==> src/rtl/load_store_unit.sv <==
// Load/store unit: turns EX-stage memory requests into single-beat bus
// transactions with byte lanes, load alignment and a bus timeout.
// Optional feature macro: LSU_MISALIGN_TRAP_EN (trap misaligned half/word accesses).
module load_store_unit #(
    parameter int unsigned TIMEOUT = 255
) (
    input  logic        clk,
    input  logic        rst_n,
    input  logic        req_valid,
    output logic        req_ready,
    input  logic        req_we,
    input  logic [1:0]  req_size,
    input  logic        req_unsigned,
    input  logic [31:0] req_addr,
    input  logic [31:0] req_wdata,
    output logic        mem_valid,
    input  logic        mem_ready,
    output logic [31:0] mem_addr,
    output logic        mem_we,
    output logic [3:0]  mem_be,
    output logic [31:0] mem_wdata,
    input  logic        mem_rvalid,
    input  logic [31:0] mem_rdata,
    output logic        ld_valid,
    output logic [31:0] ld_data,
    output logic [2:0]  ld_trim_ctl,
    output logic        busy,
    output logic        err
);

    typedef enum logic [1:0] {IDLE, ISSUE, WAIT} state_t;

    localparam logic [7:0] CNT_LAST = 8'(TIMEOUT - 1);

    state_t      state, state_next;
    logic [7:0]  cnt;
    logic [1:0]  off;
    logic [2:0]  trim;
    logic [1:0]  acc_off;
    logic [3:0]  acc_be;
    logic [31:0] acc_wdata;
    logic [2:0]  acc_trim;
    logic        trap;
    logic        timed_out;

    assign req_ready = (state == IDLE);
    assign busy      = (state != IDLE);
    assign mem_valid = (state == ISSUE);
    assign timed_out = (state != IDLE) && (cnt == CNT_LAST);

`ifdef LSU_MISALIGN_TRAP_EN
    logic misalign;
    assign misalign = ((req_size == 2'b01) && req_addr[0]) ||
                      (req_size[1] && (req_addr[1:0] != 2'b00));
    assign trap = misalign;
`else
    assign trap = 1'b0;
`endif

    // Request decode: lane offset (masked for half/word), enables, replicated data, extender code
    always_comb begin
        acc_off   = 2'b00;
        acc_be    = 4'b1111;
        acc_wdata = req_wdata;
        acc_trim  = 3'b000;
        case (req_size)
            2'b00: begin
                acc_off   = req_addr[1:0];
                acc_be    = 4'b0001 << req_addr[1:0];
                acc_wdata = {4{req_wdata[7:0]}};
                acc_trim  = req_unsigned ? 3'b011 : 3'b010;
            end
            2'b01: begin
                acc_off   = {req_addr[1], 1'b0};
                acc_be    = 4'b0011 << {req_addr[1], 1'b0};
                acc_wdata = {2{req_wdata[15:0]}};
                acc_trim  = req_unsigned ? 3'b100 : 3'b001;
            end
            default: ;
        endcase
    end

    always_ff @(posedge clk or negedge rst_n) begin
        if (!rst_n) state <= IDLE;
        else        state <= state_next;
    end

    always_comb begin
        state_next = state;
        case (state)
            IDLE:    if (req_valid && !trap) state_next = ISSUE;
            ISSUE: begin
                if (timed_out)      state_next = IDLE;
                else if (mem_ready) state_next = mem_we ? IDLE : WAIT;
            end
            WAIT:    if (timed_out || mem_rvalid) state_next = IDLE;
            default: state_next = IDLE;
        endcase
    end

    // Timeout wins over a simultaneous mem_rvalid, so a late response never produces ld_valid
    always_ff @(posedge clk or negedge rst_n) begin
        if (!rst_n) begin
            cnt         <= '0;
            off         <= '0;
            trim        <= '0;
            mem_addr    <= '0;
            mem_we      <= 1'b0;
            mem_be      <= '0;
            mem_wdata   <= '0;
            ld_valid    <= 1'b0;
            ld_data     <= '0;
            ld_trim_ctl <= '0;
            err         <= 1'b0;
        end else begin
            err      <= 1'b0;
            ld_valid <= 1'b0;
            if (state != IDLE) cnt <= cnt + 8'd1;
            if (state == IDLE && req_valid) begin
                if (trap) begin
                    err <= 1'b1;
                end else begin
                    cnt       <= '0;
                    off       <= acc_off;
                    trim      <= acc_trim;
                    mem_addr  <= {req_addr[31:2], 2'b00};
                    mem_we    <= req_we;
                    mem_be    <= acc_be;
                    mem_wdata <= acc_wdata;
                end
            end
            if (timed_out) begin
                err <= 1'b1;
            end else if (state == WAIT && mem_rvalid) begin
                ld_valid    <= 1'b1;
                ld_data     <= mem_rdata >> {off, 3'b000};
                ld_trim_ctl <= trim;
            end
        end
    end

endmodule

==> config.mk <==
export PLATFORM = ihp-sg13g2
export DESIGN_NAME = load_store_unit
export DESIGN_NICKNAME = d
export VERILOG_FILES = /design/src/rtl/load_store_unit.sv
export SDC_FILE = /design/constraint.sdc
export NUM_CORES = 1
export LEC_CHECK = 0
export BUFFER_PORTS_ARGS = -buffer_cell sg13g2_buf_2
export CAP_MARGIN = 20
export CELL_PAD_IN_SITES_DETAIL_PLACEMENT = 2
export CELL_PAD_IN_SITES_GLOBAL_PLACEMENT = 2
export CORE_ASPECT_RATIO = 0.75
export CORE_UTILIZATION = 37
export DETAILED_ROUTE_END_ITERATION = 12
export MAX_ROUTING_LAYER = Metal4
export PLACE_DENSITY = 0.9
export RECOVER_POWER = 25
export SLEW_MARGIN = 0
export SYNTH_ARGS = -nofsm -noshare
export SYNTH_HDL_FRONTEND = slang
export SYNTH_SLANG_ARGS = --single-unit
==> constraint.sdc <==
create_clock -name clk -period 3.15 [get_ports clk]
set_input_delay 0.315 -clock clk [delete_from_list [all_inputs] [get_ports clk]]
set_output_delay 0.315 -clock clk [all_outputs]
set_load 0.03 [all_outputs]
==> results by group, run 1 <==
Route
  – Post-DRT Antenna Nets: 0
  – Average via count per standard cell: approximately 6
  – Drt drc: 0
  – Drt pass-1 iters: 4
  – Initial DRC count: 223
  – Routed vias: between 4000 and 5000
  – Final wirelength: roughly 30000 um
  – Per-cell routed wire length: 38.1 um

Cells and area
  – Final instance area: between 0.01 and 0.015 mm^2
  – Commonest non-fill, non-tap cell in the layout: buf_2
  – Ratio of cells with drive above 1 in the final layout: 0.331
  – Most frequent cells in the layout: buf_2, dfrbpq_1, mux2_1
  – Layout fillers: 1618
  – Layout Nets: approximately 900
  – P&R area growth vs syn: 33.4%
  – # diodes: 0

GRT
  – Initial antenna violation count: 0
  – Largest net degree at the start of global routing: 17
  – Global-route wire length before repair: between 40000 and 50000 um
  – Gr usage total: 0.139
  – Vias in the first global route: roughly 5500
  – Gr ovfl total: 0

Power and ir drop
  – Lkg Pwr: about 920 nW
  – Max VDD drop: slightly above 10 mV
  – Power Density: 562 mW/mm^2
  – Pwr Total: about 7.7 mW

STA
  – Max-fanout violation count: 1
  – Final period util: 0.588
  – Setup_tns: 0 ns
  – Fmax: between 0.5 and 0.6 GHz
  – # setup viols final: 0
  – Final Max Slew Viols: 0
  – Final min period: ~1.9 ns
  – Worst-margin pin slew: about 0.31 ns
  – Final Skew: between 0.009 and 0.01 ns
  – Max-slew headroom: 0.878
  – Final hold vios: 0
  – RSZ-0062 raised after global routing: no
  – Final setup margin: about 1.3 ns

Setup path
  – Worst path cell trace: or2_1 > inv_1 > nor4_1 > a21oi_2 > buf_1 > buf_1 > buf_1 > mux2_1
  – Worst R2R Path Depth: 8
  – CP Data Required Time: about 3.4 ns
  – Crit Reg-Reg Startpoint: state[0]
  – CP Class: reg2reg
  – Reg-to-Reg End: ld_data[28]
  – CP peak stage delay: ~0.27 ns
  – CP Max Fanout: 8
  – CP startpoint kind: flip-flop
  – Worst path most repeated cell: buf_1
  – CP delay by family, top: buffers and inverters
  – FF-to-FF setup slack: between 1 and 1.5 ns
  – Arr. time, crit path: approximately 2.1 ns
  – Crit. End Element: flip-flop
  – Slowest-stage cell, CP: nor4_1
  – CP bufs+invs: 4

CTS
  – Clock transition at the registers of the reported paths: around 0.02 ns
  – Clk sinks: ~120
  – Clk buf depth: 3
  – Resize count post-CTS: 0
  – CTS root buf: buf_8
  – Worst-Skew Late Latency: about 0.37 ns
  – # hold bufs at CTS: 0
  – Number of post-CTS setup repair buffers: 0
  – CTS tree: built
  – Cts bufs inserted: 49
  – H-tree depth: 5

Floorplanning
  – Row cnt: 37
  – Die W: 227 um
  – Die area: 0.0406 mm^2
  – Core area: 0.0268 mm^2
  – Io pins: approximately 210
  – Initial Util: 0.382
  – Well-tap cell count: 0
  – Die Ht: between 150 and 200 um

Synth
  – Mapped cell area: 0.0102 mm^2
  – Syn Inst Count: 500
  – Sequential area share after synthesis: 0.570
  – Synth unique cells: 30
  – Yosys warning count: 1
  – Flops & latches, synth: ~120
  – Post-Syn Area per Cell: about 20 um^2

Status
  – Status: finished, violations left
  – Failing checks: fanout limit

Place
  – Post-DP Area: between 0.01 and 0.015 mm^2
  – Post-placement setup slack: about 1.5 ns
  – Post-DP HPWL: ~23000 um
  – Number of port buffers: 211
  – RePlAce Congestion: between 0.7 and 0.8

Job
  – Max_cap viols: 0

Min path
  – Hold wc startpoint: req_addr[7]
  – Worst hold-check path type: in2reg
  – Hold Path Depth: 2
  – Hold path endpoint: mem_addr[7]
-- worst reg2reg max path, stage delays in order, from the launching register on --
cell and delay (ns):
dfrbpq_1 0.20, or2_1 0.12, inv_1 0.12, nor4_1 0.27, a21oi_2 0.19, buf_1 0.20, buf_1 0.23, buf_1 0.22
mux2_1 0.18
-- registers in the layout, indices dropped and copies added, names as in the netlist --
register     count
trim             3
ld_trim_ctl      3
ld_valid         1
off              2
mem_addr        30
state            2
ld_data         32
mem_we           1
cnt              8
err              1
mem_wdata       32
mem_be           4
-- through the flow --
step,utilization,hold WS [ns],instances
finish,0.509,0.140,795
global route,0.509,0.110,795
CTS,0.510,0.113,795
detailed placement,0.452,0.286,737
global placement,0.452,0.274,737
floorplan,-,0.272,501
-- cell usage after synthesis (all sizes together) --
master  count  area share
nand3b      2      0.0025
and2       11      0.0098
nand3       2      0.0018
o21ai      40       0.035
a21oi      57       0.051
nand2      50       0.035
tielo       1     0.00071
inv         9      0.0060
dfrbpq    119        0.57
xnor2       1      0.0014
nor4        1      0.0021
a22oi       1      0.0011
xor2        1      0.0014
nor3        7      0.0069
nand2b     11      0.0098
nor2b      35       0.031
a21o        4      0.0050
buf        36       0.046
mux2       95        0.17
or2         1      0.0011
nor2       16       0.012
-- per-layer routing --
metal	vias to the layer above	share of wire	wire length, um	track usage
Metal1	2399	-	-	-
Metal2	2346	0.53	16100	0.246
Metal3	30	0.46	14100	0.164
Metal4	0	0.0041	124	0
Metal5	-	0	0	-
-- cells by family after synthesis --
kind of cell / after synthesis / share of synthesized area
simple gates: 136 / 0.113
compound gates: 102 / 0.0926
buf+inv: 45 / 0.0524
flops: 119 / 0.570
mux: 95 / 0.169
other cells: 1 / 0.000710
xor+xnor: 2 / 0.00284
-- how the worst max path moves through the flow --
stage	start	endpoint	slack, ns	cells past startpoint
2_1_floorplan	state[0]	ld_data[10]	2.11	8
3_3_place_gp	mem_rvalid	ld_data[31]	1.57	7
3_5_place_dp	state[0]	ld_data[28]	1.49	8
4_1_cts	state[0]	ld_data[28]	1.47	8
5_1_grt	state[0]	ld_data[28]	1.20	8
6_report	state[0]	ld_data[28]	1.30	8
-- power breakdown --
part | total (mW) | internal (mW) | switching, mW
registers | 3.27 | 2.98 | 0.290
clock network | 2.12 | 1.51 | 0.613
logic | 2.26 | 0.901 | 1.36
-- cell type report --
type                       count  area (um^2)  share of cell area
inverter                       9         49.0             0.00359
sequential                   119         5830               0.427
clock buffer                  49         1500               0.110
tie                            2         14.5             0.00106
clock inverter                 9         49.0             0.00359
multi-input combinational    335         3840               0.281
timing repair buffer         272         2360               0.173
Power figures use the tool's default switching activity.
==> run 2: changes to the inputs <==
- CORE_UTILIZATION: 37 -> 34
- PLACE_DENSITY: 0.9 -> 0.84
- clock period: 3.15 -> 1.85 ns (I/O delays scaled with it)
==> run 2 against run 1 <==
Hold slack got worse by 0.12 ns. Design area rose by 3.3%. Fmax increased by 33%. Clock power grew 69%. Highest routed layer unchanged. Register-to-register slack worse by 0.84 ns. Die area up 7.3%. Setup slack got worse by 0.84 ns. First-iteration DRC count is 26% lower. Final cell count rose by 3.4%. The run still ends with fanout limit unresolved. Combinational power increased by 70%. Sequential power rose by 70%.
==> results by group, run 2 (synthesis gave the netlist of run 1 again) <==
Status
  – Status: finished, violations left
  – Failing checks: fanout limit

Setup path
  – CP Data Required Time: 2.09 ns (-1.31 ns)
  – CP Max Fanout: 8 (unchanged)
  – CP Class: reg2reg
  – CP startpoint kind: flip-flop
  – Arr. time, crit path: 1.64 ns (-0.46 ns)
  – Crit. End Element: flip-flop

Cells and area
  – Layout Nets: 920 (+3.0%)
  – Most frequent cells in the layout: buf_2, dfrbpq_1, mux2_1
  – Ratio of cells with drive above 1 in the final layout: 0.330 (-0.00113)
  – Final instance area: 0.0141 mm^2 (+3.3%)
  – P&R area growth vs syn: 37.9%
  – Commonest non-fill, non-tap cell in the layout: buf_2
  – # diodes: 0 (unchanged)
  – Biggest regs: ld_data (32), mem_wdata (32), mem_addr (30)

Route
  – DRT Metal2 WL: 15600 um (-3.1%)
  – Initial DRC count: 165 (-26%)
  – Drt pass-1 iters: 4 (unchanged)
  – Average via count per standard cell: 5.73 (-4.6%)
  – Drt drc: 0 (unchanged)
  – Final wirelength: 29200 um (-3.8%)
  – Metal4 wire len: 185 um (+49%)
  – Routed vias: 4711 (-1.3%)
  – Per-cell routed wire length: 35.5 um (-7.0%)
  – WL Metal3: 13400 um (-5.1%)
  – Post-DRT Antenna Nets: 0 (unchanged)
  – Highest Signal Layer: Metal4

STA
  – Final min period: 1.39 ns (-0.458 ns)
  – Setup_tns: 0 ns (unchanged)
  – Max-slew headroom: 0.881 (+0.00363)
  – Final Max Slew Viols: 0 (unchanged)
  – Final hold vios: 0 (unchanged)
  – Fmax: 0.718 GHz (+33%)
  – Hold_ws: 0.0248 ns (-0.115 ns)
  – RSZ-0062 raised after global routing: no
  – # setup viols final: 0 (unchanged)
  – Worst-margin pin slew: 0.297 ns (-0.00910 ns)
  – Max-fanout violation count: 1 (unchanged)
  – Final period util: 0.753 (+0.165)
  – Final Skew: 0.00505 ns (-0.00493 ns)

CTS
  – Clk sinks: 119 (unchanged)
  – Clk buf depth: 3 (unchanged)
  – Worst-Skew Late Latency: 0.37 ns (about the same)
  – H-tree depth: 5 (unchanged)
  – Resize count post-CTS: 0 (unchanged)
  – CTS tree: built
  – Clock transition at the registers of the reported paths: 0.02 ns (about the same)
  – CTS root buf: buf_8
  – Cts bufs inserted: 49 (unchanged)

Floorplanning
  – Io pins: 214 (unchanged)
  – Die Ht: 185 um (+3.5%)
  – Die W: 235 um (+3.7%)
  – Die area: 0.0436 mm^2 (+7.3%)
  – Row cnt: 39 (+5.4%)
  – Initial Util: 0.347 (-0.0344)
  – Core area: 0.0294 mm^2 (+9.9%)
  – Well-tap cell count: 0 (unchanged)

GRT
  – Gr usage total: 0.123 (-0.0163)
  – Largest net degree at the start of global routing: 17 (unchanged)
  – Vias in the first global route: 5449 (-0.055%)
  – Gr ovfl total: 0 (unchanged)
  – Initial antenna violation count: 0 (unchanged)
  – Global-route wire length before repair: 43400 um (-3.1%)

Min path
  – Worst hold-check path type: in2reg

Place
  – Post-DP HPWL: 23000 um (+0.25%)
  – Post-DP Area: 0.0122 mm^2 (+0.45%)
  – RePlAce Congestion: 0.758 (+1.1%)
  – Number of port buffers: 211 (unchanged)

Power and ir drop
  – Lkg Pwr: 1060 nW (+16%)
  – Max VDD drop: 8.03 mV (-22%)
  – Power Density: 923 mW/mm^2 (+64%)

Job
  – Max_cap viols: 0 (unchanged)
-- run 2: metrics by stage --
stage	utilization	setup slack (ns)	std cells	power (mW)
floorplan	-	0.807	501	7.94
global placement	0.413	0.541	741	9.25
detailed placement	0.413	0.465	741	9.42
CTS	0.476	0.436	816	13.1
global route	0.479	0.343	822	13.6
finish	0.479	0.457	822	13.0
-- run 2: layout make-up --
cell class                 count  area [um^2]
multi-input combinational    335         3850
fill                        1809        15300
sequential                   119         5830
clock buffer                  49         1500
timing repair buffer         299         2780
clock inverter                 9         49.0
tie                            2         14.5
inverter                       9         61.7
-- run 2: power by group --
group          internal [mW]  total (mW)  switching [mW]
clock network           2.57        3.59            1.02
logic                   1.58        3.85            2.27
registers               5.08        5.56           0.481
total                   9.24        13.0            3.77
-- run 2: final timing paths --
check	from	to	slack, ns	cells past startpoint
setup reg to reg	state[0]	mem_addr[28]	0.46	6
hold reg to reg	mem_wdata[11]	mem_wdata[11]	0.29	2
hold / removal	req_addr[13]	mem_addr[13]	0.02	2
max in group asynchronous	rst_n	ld_data[11]	0.93	4
setup / recovery	state[0]	mem_addr[28]	0.46	6
min in group asynchronous	rst_n	mem_wdata[28]	0.14	1
-- run 2: worst max-delay path: stages, from the launching register on --
cell and delay, ns:
dfrbpq_1 0.19, or2_2 0.19, inv_8 0.04, nand2_1 0.25
buf_1 0.21, buf_1 0.20, mux2_1 0.18
-- run 2: per-layer routing --
| layer | track usage | up-vias |
|---|---|---|
| Metal5 | - | - |
| Metal4 | 0.000608 | 0 |
| Metal3 | 0.148 | 28 |
| Metal2 | 0.213 | 2233 |
| Metal1 | - | 2450 |
-- run 2: what timing repair did --
item,in CTS,in global routing
setup buffers,0,0
endpoints found under the hold margin,17,6
hold buffers,17,6
==> run 3: changes to the inputs <==
- ABC_AREA: unset -> 1
- CORE_UTILIZATION: 34 -> 33
- PLACE_DENSITY: 0.84 -> 0.85
- clock period: 1.85 -> 1.3 ns (I/O delays scaled with it)
==> run 3 against run 2 <==
The run still ends with fanout limit unresolved. Via count grew 19%. Synthesized cell count grew 27%. Clock skew grew 0.0035 ns. Total power grew 43%. Setup slack lost 0.34 ns. Flip-flop and latch count is the same. Routed wire length grew 14%. Design area grew 7.3%. Combinational power grew 46%. Critical path type unchanged. Critical endpoint is now ld_data[14]. Largest cell class unchanged.
==> results by group, run 3 <==
Floorplanning
  – Well-tap cell count: 0 (unchanged)
  – Row cnt: 40 (+2.6%)
  – Die area: 0.0460 mm^2 (+5.5%)
  – Die Ht: 190 um (+2.7%)
  – Die W: 242 um (+2.8%)
  – Io pins: 214 (unchanged)
  – Core area: 0.0312 mm^2 (+6.0%)
  – Initial Util: 0.339 (-0.00814)

GRT
  – Initial antenna violation count: 0 (unchanged)
  – Largest net degree at the start of global routing: 17 (unchanged)
  – Vias in the first global route: 6386 (+17%)
  – Global-route wire length before repair: 49900 um (+15%)
  – Gr ovfl total: 0 (unchanged)
  – Gr usage total: 0.133 (+0.0101)

Setup path
  – Worst path cell trace: nor2_2 > inv_4 > nand3_1 > buf_4 > buf_1 > buf_2 > nand3_1 > nand2_1
  – Arr. time, crit path: 1.43 ns (-0.21 ns)
  – CP Data Required Time: 1.55 ns (-0.54 ns)
  – CP bufs+invs: 4 (+1)
  – CP Class: reg2reg
  – Worst path most repeated cell: nand3_1
  – CP peak stage delay: 0.20 ns (-0.05 ns)
  – CP startpoint kind: flip-flop
  – Crit. End Element: flip-flop
  – Slowest-stage cell, CP: dfrbpq_1
  – CP Max Fanout: 8 (unchanged)
  – CP delay by family, top: buffers and inverters

Power and ir drop
  – Pwr Total: 18.7 mW (+43%)
  – Power Density: 1230 mW/mm^2 (+34%)
  – Pint: 13.0 mW (+40%)
  – Combinational share of power: 0.302 (+0.006)
  – Sw power: 5.70 mW (+51%)
  – Net Sw Frac: 0.305 (+0.0152)
  – Max VDD drop: 14.0 mV (+75%)
  – Lkg Pwr: 1100 nW (+4.0%)
  – Clk pwr share: 0.276 (about the same)
  – Flop pwr share: 0.422 (-0.006)

Route
  – Drt pass-1 iters: 4 (unchanged)
  – Average via count per standard cell: 5.60 (-2.3%)
  – Post-DRT Antenna Nets: 0 (unchanged)
  – Final wirelength: 33300 um (+14%)
  – Routed vias: 5604 (+19%)
  – Drt drc: 0 (unchanged)
  – Per-cell routed wire length: 33.3 um (-6.1%)
  – Initial DRC count: 270 (+64%)

STA
  – Final Max Slew Viols: 0 (unchanged)
  – Final Skew: 0.00853 ns (+0.00349 ns)
  – RSZ-0062 raised after global routing: no
  – Final period util: 0.912 (+0.159)
  – Max-fanout violation count: 1 (unchanged)
  – Final min period: 1.19 ns (-0.207 ns)
  – Final hold vios: 0 (unchanged)
  – Max-slew headroom: 0.885 (+0.00369)
  – Worst-margin pin slew: 0.288 ns (-0.00926 ns)
  – Setup_tns: 0 ns (unchanged)
  – Fmax: 0.844 GHz (+17%)
  – # setup viols final: 0 (unchanged)
  – Final setup margin: 0.115 ns (-0.343 ns)
  – Hold_ws: 0.0275 ns (+0.00270 ns)

Place
  – Post-DP Area: 0.0127 mm^2 (+4.6%)
  – Number of port buffers: 211 (unchanged)
  – Post-placement setup slack: 0.0778 ns (-0.387 ns)
  – Cell Count Post-Placement: 891 (+20%)
  – RePlAce Congestion: 0.751 (-0.94%)
  – Post-DP HPWL: 23900 um (+3.9%)

Status
  – Status: finished, violations left
  – Failing checks: fanout limit

CTS
  – CTS tree: built
  – CTS root buf: buf_8
  – Clk buf depth: 3 (unchanged)
  – Cts bufs inserted: 49 (unchanged)
  – H-tree depth: 5 (unchanged)
  – Worst-Skew Late Latency: 0.37 ns (about the same)
  – Clk sinks: 119 (unchanged)
  – Clock transition at the registers of the reported paths: 0.03 ns (about the same)

Synth
  – Syn Inst Count: 633 (+27%)
  – Mapped cell area: 0.0106 mm^2 (+3.5%)
  – Flops & latches, synth: 119 (unchanged)
  – Commonest cells in the netlist: nand2_1, dfrbpq_1, nand3_1
  – Synth Flop Type: dfrbpq_1
  – Post-Syn Area per Cell: 16.7 um^2 (-18%)
  – Yosys warning count: 1 (unchanged)
  – Sequential area share after synthesis: 0.551 (-0.0194)
  – Cell with the most instances after synthesis: nand2_1
  – Cell taking the most area after synthesis: dfrbpq_1
  – Dominant cells by area after synthesis: dfrbpq_1, nand2_1, mux2_1
  – Yosys top cell area share: 0.551 (-0.0194)
  – Synth unique cells: 27 (-10%)

Cells and area
  – Commonest non-fill, non-tap cell in the layout: buf_2
  – Ratio of cells with drive above 1 in the final layout: 0.303 (-0.0270)
  – # diodes: 0 (unchanged)
  – Final instance area: 0.0151 mm^2 (+7.3%)
  – Core Util, Final: 0.485 (+0.00580)
  – Layout Nets: 1099 (+19%)
  – Most frequent cells in the layout: buf_2, nand2_1, dfrbpq_1
  – P&R area growth vs syn: 42.9%
  – Final std cells w/o fill: 1001 (+22%)
  – Biggest regs: ld_data (32), mem_wdata (32), mem_addr (30)

Job
  – Max_cap viols: 0 (unchanged)

Min path
  – Worst hold-check path type: in2reg
==> run 3: cell types whose count changed in the layout (fill, tap and decap cells not counted), moves of 13 or more <==
cell / previous run / this run
nand3_1: 2 / 52
o21ai_1: 40 / 22
mux2_1: 95 / 40
dlygate4sd3_1: 23 / 51
nand2_2: 0 / 21
nor2_1: 15 / 41
nand2_1: 50 / 175
nor2b_1: 34 / 3
a21oi_1: 56 / 23
buf_1: 61 / 74
inv_1: 17 / 44
a22oi_1: 1 / 20
==> run 3: path summary, 6_finish.rpt <==
check | endpoint | cells past startpoint | from | slack (ns)
worst max-delay path | ld_data[14] | 8 | state[0] | 0.11
worst max register to register | ld_data[14] | 8 | state[0] | 0.11
worst min-delay path | mem_wdata[30] | 3 | req_wdata[30] | 0.03
worst min register to register | mem_wdata[31] | 2 | mem_wdata[31] | 0.29
max in group asynchronous | ld_data[4] | 3 | rst_n | 0.59
min in group asynchronous | mem_wdata[21] | 2 | rst_n | 0.29
==> run 3: layer usage <==
layer   vias up  global-route usage  part of all wire  wire length (um)
Metal5        -                   -                 0                 0
Metal1     2894                   -                 -                 -
Metal3       58               0.151              0.44             14600
Metal4        0             0.00247             0.013               417
Metal2     2652               0.239              0.55             18300
==> run 3: cell families (layout without fill, tap and decap cells) <==
family,Yosys count,after routing,share of synthesized area
muxes,40,40,0.0686
xor gates and xnor gates,1,1,0.00137
AOI/OAI and AO/OA,67,67,0.0615
other,1,2,0.000686
and+or+nand+nor,325,325,0.249
buffers and inverters,80,447,0.0681
DFF,119,119,0.551
==> run 3: power by group through the flow <==
stage          Sequential [mW]  Combinational [mW]  Clock (mW)
6_report                  7.87                5.64        5.16
5_1_grt                   8.01                6.11        5.41
4_1_cts                   7.87                5.66        5.18
3_5_place_dp              7.88                5.50           0
3_3_place_gp              7.84                5.36           0
2_1_floorplan             8.99                2.10           0
==> run 3: area by class of cell <==
type	instances	area, um^2
fillers	2002	16100
repair buffers	352	3490
tie cells	2	14.5
clock buffers	49	1500
clock inverters	9	49.0
inverters	37	209
multi-input cells	433	4030
flip-flops and latches	119	5830
==> run 3: repair_timing <==
item | in CTS | in global routing
setup endpoints to repair | 0 | 40
setup buffers | 0 | 1
resized for setup | 0 | 3
endpoints found under the hold margin | 52 | 0
hold buffers | 51 | 0
==> run 3: worst reg2reg max path: cells and delay by family, from the launching register on <==
kind | cells | stage delay (ns)
and+or+nand+nor | 4 | 0.36
buffers and inverters | 4 | 0.51
DFF | 1 | 0.20
